## config.mk

```make
export PLATFORM = ihp-sg13g2
export DESIGN_NAME = carrier_loop_regs_mc
export DESIGN_NICKNAME = d
export VERILOG_FILES = /design/src/rtl/carrier_loop_regs_mc.sv
export SDC_FILE = /design/constraint.sdc
export NUM_CORES = 2
export LEC_CHECK = 0
export BUFFER_PORTS_ARGS = -buffer_cell sg13g2_buf_2
export CAP_MARGIN = 10
export CELL_PAD_IN_SITES_DETAIL_PLACEMENT = 2
export CELL_PAD_IN_SITES_GLOBAL_PLACEMENT = 2
export CORE_ASPECT_RATIO = 0.9
export CORE_MARGIN = 24
export CORE_UTILIZATION = 36
export CTS_CLUSTER_SIZE = 5
export DETAILED_ROUTE_END_ITERATION = 8
export HOLD_SLACK_MARGIN = 0.08
export PLACE_DENSITY_LB_ADDON = 0.1
export SLEW_MARGIN = 30
export SYNTH_ARGS = -nofsm -noshare
export SYNTH_HDL_FRONTEND = slang
export SYNTH_SLANG_ARGS = --single-unit
```

## constraint.sdc

```tcl
create_clock -name busClk -period 1.2 [get_ports busClk]
set_clock_uncertainty 0.2 [all_clocks]
set_input_delay 0.06 -clock busClk [delete_from_list [all_inputs] [get_ports busClk]]
set_output_delay 0.06 -clock busClk [all_outputs]
set_load 0.01 [all_outputs]
```

## src/rtl/carrier_loop_regs_mc.sv

```systemverilog
// Multi-channel carrier-loop register bank: per-channel loop controls, shadow/active
// double-buffered gain, limit, loop-data and lock-detector settings, sticky lock-lost status.
module carrier_loop_regs_mc #(
    parameter int unsigned NUM_CH  = 4,
    parameter int unsigned CH_BITS = 2,
    parameter int unsigned ADDR_W  = 13
) (
    input  logic                   busClk,
    input  logic                   nReset,
    input  logic                   cs,
    input  logic                   wr0,
    input  logic                   wr1,
    input  logic                   wr2,
    input  logic                   wr3,
    input  logic [ADDR_W-1:0]      addr,
    input  logic [31:0]            dataIn,
    output logic [31:0]            dataOut,
    input  logic [NUM_CH-1:0]      loopUpdate,
    input  logic [32*NUM_CH-1:0]   lagAccum,
    input  logic [NUM_CH-1:0]      lockStatus,
    output logic [NUM_CH-1:0]      invertError,
    output logic [NUM_CH-1:0]      zeroError,
    output logic [NUM_CH-1:0]      ctrl2,
    output logic [NUM_CH-1:0]      ctrl4,
    output logic [NUM_CH-1:0]      clearAccum,
    output logic [2*NUM_CH-1:0]    acqTrackControl,
    output logic [5*NUM_CH-1:0]    leadExp,
    output logic [5*NUM_CH-1:0]    lagExp,
    output logic [8*NUM_CH-1:0]    leadMan,
    output logic [8*NUM_CH-1:0]    lagMan,
    output logic [32*NUM_CH-1:0]   upperLimit,
    output logic [32*NUM_CH-1:0]   lowerLimit,
    output logic [32*NUM_CH-1:0]   loopData,
    output logic [16*NUM_CH-1:0]   lockCount,
    output logic [12*NUM_CH-1:0]   syncThreshold,
    output logic [NUM_CH-1:0]      lockLost
);

    localparam logic [2:0] REG_CONTROL    = 3'd0;
    localparam logic [2:0] REG_LEAD_LAG   = 3'd1;
    localparam logic [2:0] REG_ULIMIT     = 3'd2;
    localparam logic [2:0] REG_LLIMIT     = 3'd3;
    localparam logic [2:0] REG_LOOPDATA   = 3'd4;
    localparam logic [2:0] REG_LOCKDET    = 3'd5;
    localparam logic [2:0] REG_INTEGRATOR = 3'd6;
    localparam logic [2:0] REG_STATUS     = 3'd7;

    localparam logic [31:0] ULIMIT_RST = 32'h7FFF_FFFF;
    localparam logic [31:0] LLIMIT_RST = 32'h8000_0000;

    // Buffered loop settings; one copy as shadow, one as active.
    typedef struct packed {
        logic [7:0]  lead_man;
        logic [4:0]  lead_exp;
        logic [7:0]  lag_man;
        logic [4:0]  lag_exp;
        logic [31:0] upper;
        logic [31:0] lower;
        logic [31:0] loop_data;
        logic [15:0] lock_count;
        logic [11:0] sync_thr;
    } loop_cfg_t;

    localparam loop_cfg_t CFG_RST = '{
        lead_man:   8'h0,
        lead_exp:   5'h0,
        lag_man:    8'h0,
        lag_exp:    5'h0,
        upper:      ULIMIT_RST,
        lower:      LLIMIT_RST,
        loop_data:  32'h0,
        lock_count: 16'h0,
        sync_thr:   12'h0
    };

    function automatic logic [31:0] lane_merge(input logic [31:0] old_v,
                                               input logic [31:0] new_v,
                                               input logic [3:0]  we);
        logic [31:0] res;
        res = old_v;
        for (int b = 0; b < 4; b++) begin
            if (we[b]) res[8*b +: 8] = new_v[8*b +: 8];
        end
        return res;
    endfunction

    logic [3:0]         lane_we_c;
    logic [CH_BITS-1:0] ch_sel_c;
    logic [2:0]         reg_sel_c;
    logic               ch_ok_c;
    logic [31:0]        rd_word_c [NUM_CH];
    logic               addr_unused;

    assign lane_we_c   = {wr3, wr2, wr1, wr0} & {4{cs}};
    assign ch_sel_c    = addr[CH_BITS+2:3];
    assign reg_sel_c   = addr[2:0];
    assign ch_ok_c     = 32'(ch_sel_c) < NUM_CH;
    assign addr_unused = ^addr[ADDR_W-1:CH_BITS+3];

    for (genvar c = 0; c < NUM_CH; c++) begin : g_ch
        loop_cfg_t   shadow_q;
        loop_cfg_t   shadow_d;
        loop_cfg_t   active_q;
        logic        pending_q;
        logic        lost_q;
        logic        lock_q;
        logic        lock_d1_q;
        logic        clear_q;
        logic        zero_q;
        logic        inv_q;
        logic        ctrl2_q;
        logic        ctrl4_q;
        logic [1:0]  acq_q;
        logic        sel_c;
        logic        cfg_wr_c;
        logic        commit_c;
        logic        clear_c;
        logic        w1c_c;
        logic        copy_c;
        logic [31:0] rd_c;

        assign sel_c    = ch_ok_c && (32'(ch_sel_c) == 32'(c)) && (|lane_we_c);
        assign cfg_wr_c = sel_c && (reg_sel_c >= REG_LEAD_LAG) && (reg_sel_c <= REG_LOCKDET);
        assign commit_c = sel_c && (reg_sel_c == REG_CONTROL) && lane_we_c[2] && dataIn[16];
        assign clear_c  = sel_c && (reg_sel_c == REG_CONTROL) && lane_we_c[0] && dataIn[3];
        assign w1c_c    = sel_c && (reg_sel_c == REG_STATUS) && lane_we_c[0] && dataIn[0];
        // Active always takes the pre-write shadow, so a concurrent write stays pending.
        assign copy_c   = commit_c || (loopUpdate[c] && pending_q);

        always_comb begin
            shadow_d = shadow_q;
            if (sel_c) begin
                case (reg_sel_c)
                    REG_LEAD_LAG: begin
                        if (lane_we_c[0]) shadow_d.lag_exp  = dataIn[4:0];
                        if (lane_we_c[1]) shadow_d.lag_man  = dataIn[15:8];
                        if (lane_we_c[2]) shadow_d.lead_exp = dataIn[20:16];
                        if (lane_we_c[3]) shadow_d.lead_man = dataIn[31:24];
                    end
                    REG_ULIMIT:   shadow_d.upper     = lane_merge(shadow_q.upper, dataIn, lane_we_c);
                    REG_LLIMIT:   shadow_d.lower     = lane_merge(shadow_q.lower, dataIn, lane_we_c);
                    REG_LOOPDATA: shadow_d.loop_data = lane_merge(shadow_q.loop_data, dataIn, lane_we_c);
                    REG_LOCKDET: begin
                        if (lane_we_c[0]) shadow_d.lock_count[7:0]  = dataIn[7:0];
                        if (lane_we_c[1]) shadow_d.lock_count[15:8] = dataIn[15:8];
                        if (lane_we_c[2]) shadow_d.sync_thr[7:0]    = dataIn[23:16];
                        if (lane_we_c[3]) shadow_d.sync_thr[11:8]   = dataIn[27:24];
                    end
                    default: ;
                endcase
            end
        end

        always_ff @(posedge busClk) begin
            if (!nReset) begin
                shadow_q  <= CFG_RST;
                active_q  <= CFG_RST;
                pending_q <= 1'b0;
                lost_q    <= 1'b0;
                lock_q    <= 1'b0;
                lock_d1_q <= 1'b0;
                clear_q   <= 1'b0;
                zero_q    <= 1'b0;
                inv_q     <= 1'b0;
                ctrl2_q   <= 1'b0;
                ctrl4_q   <= 1'b0;
                acq_q     <= 2'b00;
            end else begin
                shadow_q <= shadow_d;
                if (copy_c) active_q <= shadow_q;
                if (cfg_wr_c) pending_q <= 1'b1;
                else if (copy_c) pending_q <= 1'b0;
                clear_q <= clear_c;
                if (sel_c && (reg_sel_c == REG_CONTROL) && lane_we_c[0]) begin
                    zero_q  <= dataIn[0];
                    inv_q   <= dataIn[1];
                    ctrl2_q <= dataIn[2];
                    ctrl4_q <= dataIn[4];
                end
                if (sel_c && (reg_sel_c == REG_CONTROL) && lane_we_c[1]) acq_q <= dataIn[9:8];
                lock_q    <= lockStatus[c];
                lock_d1_q <= lock_q;
                // A fresh loss of lock beats a simultaneous clear.
                if (lock_d1_q && !lock_q) lost_q <= 1'b1;
                else if (w1c_c) lost_q <= 1'b0;
            end
        end

        always_comb begin
            rd_c = 32'h0;
            case (reg_sel_c)
                REG_CONTROL:    rd_c = {lockStatus[c], 21'h0, acq_q, 3'b000, ctrl4_q, 1'b0,
                                        ctrl2_q, inv_q, zero_q};
                REG_LEAD_LAG:   rd_c = {shadow_q.lead_man, 3'b000, shadow_q.lead_exp,
                                        shadow_q.lag_man, 3'b000, shadow_q.lag_exp};
                REG_ULIMIT:     rd_c = shadow_q.upper;
                REG_LLIMIT:     rd_c = shadow_q.lower;
                REG_LOOPDATA:   rd_c = shadow_q.loop_data;
                REG_LOCKDET:    rd_c = {4'h0, shadow_q.sync_thr, shadow_q.lock_count};
                REG_INTEGRATOR: rd_c = lagAccum[32*c +: 32];
                REG_STATUS:     rd_c = {30'h0, pending_q, lost_q};
                default:        rd_c = 32'h0;
            endcase
        end

        assign rd_word_c[c] = rd_c;

        assign zeroError[c]               = zero_q;
        assign invertError[c]             = inv_q;
        assign ctrl2[c]                   = ctrl2_q;
        assign ctrl4[c]                   = ctrl4_q;
        assign clearAccum[c]              = clear_q;
        assign acqTrackControl[2*c +: 2]  = acq_q;
        assign leadMan[8*c +: 8]          = active_q.lead_man;
        assign leadExp[5*c +: 5]          = active_q.lead_exp;
        assign lagMan[8*c +: 8]           = active_q.lag_man;
        assign lagExp[5*c +: 5]           = active_q.lag_exp;
        assign upperLimit[32*c +: 32]     = active_q.upper;
        assign lowerLimit[32*c +: 32]     = active_q.lower;
        assign loopData[32*c +: 32]       = active_q.loop_data;
        assign lockCount[16*c +: 16]      = active_q.lock_count;
        assign syncThreshold[12*c +: 12]  = active_q.sync_thr;
        assign lockLost[c]                = lost_q;
    end

    // Read mux: zero when deselected or addressing an unmapped channel.
    always_comb begin
        dataOut = 32'h0;
        if (cs && ch_ok_c) begin
            for (int i = 0; i < NUM_CH; i++) begin
                if (32'(ch_sel_c) == 32'(i)) dataOut = rd_word_c[i];
            end
        end
    end

endmodule
```

==> impl_metrics.ini <==
[synthesis]
synth_comb_area_leader = simple AND/OR/NAND/NOR gates
synth_cell_type_count = 39
synth_sequential_area_ratio_pct = 51.6
synth-warning-count = 1
gate_count_after_technology_mapping = 6715
synthXorXnorAreaFrac_pct = 0
synth_top_area_share_pct = 51.6
synth.mux.area_fraction_pct = 3.39
postSynthAreaPerCell_sq_um = 17.6
post_synth_instance_area_sq_mm = 0.118
ffs_latches_synth = 1244
synth_compound_area_share_pct = 17.4
post_synth_and_or_nand_nor_area_fraction_pct = 18.2
synth_largest_area_cell = sg13g2_dfrbpq_1
synth.top_cells.by_area = sg13g2_dfrbpq_1, sg13g2_nand2_1, sg13g2_a21oi_2, sg13g2_nand2_2, sg13g2_a21oi_1
dominantRegCellSynth = sg13g2_dfrbpq_1

[final_layout]
final-seq-area_sq_mm = 0.0611
multi_input_comb_area_sq_mm = 0.0476
finalNetCount = 10930
area_growth_pct = 48.8
layout_common_cells = sg13g2_tiehi, sg13g2_buf_1, sg13g2_dfrbpq_1
filler_cell_count = 19468
most_frequent_standard_cell_in_the_layout_excluding_fill_and_tap_cells = sg13g2_tiehi
drive_gt1_share_pct = 35.2
final_util_pct = 53.9

[outcome]
violated_checks = negative hold slack, max-fanout violations, negative setup slack
status = finished with violations

[floorplan]
boundaryPins = 852
fp.dieW_um = 652
number_of_cell_rows = 143
tap-cell-count = 0
start_util_pct = 36.2
core_box_area_sq_mm = 0.326
chipHeight_um = 591
design.die.area_sq_mm = 0.385

[grt]
number_of_antenna_violations_at_the_first_check_in_global_routing = 12
via_count_of_the_first_global_routing_pass = 67591
grt_max_degree = 17
grt_pass1_wl_um = 690000
globalRouteOverflowTotal = 0
grt_use_total_pct = 16.7

[clocking]
cts-root-buf = sg13g2_buf_16
clock_tree.buffer_depth = 4
tritoncts_num_sinks = 1244
cts_tree = built
cts_inserted_buffers = 330
clk_latency_ps = 460
clkSlewWorstSetupHoldPaths_ps = 20
cts-htree-levels = 6

[timing]
final.period_utilization_pct = 173
final_number_of_setup_violating_endpoints = 1255
rsz0062_at_grt = yes
min_period_ps = 2080
hold_viol_final = 1
final_critical_path_setup_slack_ps = -880
slew_headroom_pct = 82.0
worstMarginPinSlew_ps = 452
drv_fanout = 1
finalHoldWorstSlack_ps = -45.0
finalMaxSlewViolations = 0
max_clock_freq_ghz = 0.481

[drt]
finalWirelength_um = 526000
drt.antenna.violating_nets = 0
route.detailed.wl_per_inst_um = 49.0
firstDrtPassIters = 6
vias = 65298
drt-initial-drc-count = 4982
routed_via_density = 6.07
residual_drc = 0

[placed_design]
buffer_ports.inserted = 843
place.detailed.hpwl_um = 424000
gpl.final_weighted_congestion = 0.590

[hold_path]
holdCritPathClass = input port to flop

[power_and_ir_drop]
powerDensity_mw_per_mm2 = 695
peakVddDrop_uv = 33300
leakagePower_uw = 10.8
total_power_uw = 122000

[setup_path]
worst_ep_arrival_time_ps = 1820
rrSetupSlack_ps = -190
sort_of_element_at_the_start_of_the_critical_path = flop
timing.critical_path.to_type = output port
cp.required_ps = 940
timing.critical_path.fanout_max = 2
criticalPathCategory = flop to output port

[job]
drv.max_cap_violation_count = 0
## critical path, cell delays in order, from the launching register on
cell and delay (ps):
sg13g2_dfrbpq_2 200, sg13g2_and2_1 100, sg13g2_a21oi_2 40, sg13g2_o21ai_1 120, sg13g2_a221oi_1 200, sg13g2_nor4_2 230
sg13g2_buf_2 140, sg13g2_nor2b_2 190, sg13g2_buf_2 140
## power by group
group          internal [uW]  switching [uW]  total [uW]
Combinational           3450            4820        8270
Sequential             55400             133       55500
Clock                  40800           17500       58300
## sequential cells by signal, summed over array words and instances (netlist names), 8 cells and up
| signal | count |
|---|---|
| g_ch.shadow_q | 600 |
| lowerLimit | 128 |
| leadExp | 20 |
| leadMan | 32 |
| lockCount | 64 |
| syncThreshold | 48 |
| g_ch.acq_q | 8 |
| lagMan | 32 |
| loopData | 128 |
| lagExp | 20 |
| upperLimit | 128 |
## cell type report
cell class	instances	share of cell area (%)
Antenna cell	1	0.00310
Clock buffer	337	8.70
Clock inverter	1	0.00310
Inverter	8	0.0392
Multi-Input combinational cell	4689	27.1
Sequential cell	1244	34.8
Tie cell	1244	5.14
Timing Repair Buffer	3225	24.3
## repair_timing
item,in CTS,in global routing
resized for setup,514,487
setup buffers,58,93
hold endpoints to repair,1233,372
endpoints found under the setup margin,832,1532
pin swaps,141,255
gates cloned,0,0
hold buffers,109,9
## stage by stage
step / instance area, sq um / setup TNS [ps] / std cells / hold slack (ps) / worst slack (ps)
floorplan: 127000 / -52030 / 7958 / -53.5 / -106
global placement: 150000 / -685270 / 10165 / 53.8 / -1100
detailed placement: 150000 / -742980 / 10168 / 55.4 / -1100
CTS: 170000 / -166030 / 10660 / -178 / -1050
global route: 176000 / -149120 / 10749 / -155 / -1180
finish: 176000 / -154760 / 10749 / -45.0 / -880
## metal layers
| metal | global-route usage [%] | routed length, um |
|---|---|---|
| Metal3 | 28.7 | 245000 |
| Metal5 | 0.0487 | 1660 |
| Metal2 | 38.1 | 256000 |
| Metal4 | 0.860 | 24000 |
## logic make-up after synthesis
group / after synthesis
other cells: 1
flops: 1244
buf+inv: 781
simple gates: 2549
compound gates: 1928
mux: 212
## synthesized netlist by cell type (2+ instances only)
master,count
sg13g2_nand3_1,281
sg13g2_nor2_2,25
sg13g2_dfrbpq_1,1244
sg13g2_o21ai_1,594
sg13g2_nand2_2,560
sg13g2_nor2_1,113
sg13g2_nor2b_1,8
sg13g2_buf_2,179
sg13g2_a21oi_1,619
sg13g2_and4_1,3
sg13g2_inv_2,2
sg13g2_nand4_1,5
sg13g2_nand2b_1,12
sg13g2_nor3_1,5
sg13g2_nor4_2,2
sg13g2_nand2_1,1453
sg13g2_or2_1,20
sg13g2_buf_1,265
sg13g2_buf_8,79
sg13g2_nor2b_2,2
sg13g2_inv_1,4
sg13g2_a21oi_2,432
sg13g2_a22oi_1,215
sg13g2_buf_4,185
sg13g2_nand3b_1,4
sg13g2_mux4_1,8
sg13g2_and2_1,51
sg13g2_mux2_1,204
sg13g2_a221oi_1,60
sg13g2_buf_16,65
sg13g2_a21o_1,8
## path summary, 6_finish.rpt
path	startpoint	end	depth (start not counted)
worst min register to register	g_ch[3].lock_d1_q$_SDFF_PN0_	g_ch[3].lost_q$_SDFFE_PN0P_	2
worst max register to register	g_ch[3].pending_q$_SDFFE_PN0P_	upperLimit[103]$_SDFFE_PN1P_	9
worst min-delay path	addr[3]	g_ch[3].clear_q$_SDFF_PN0_	7
worst max-delay path	g_ch[2].shadow_q[83]$_SDFFE_PN0P_	dataOut[23]	8
No activity file was read; power rests on OpenSTA's default activity.
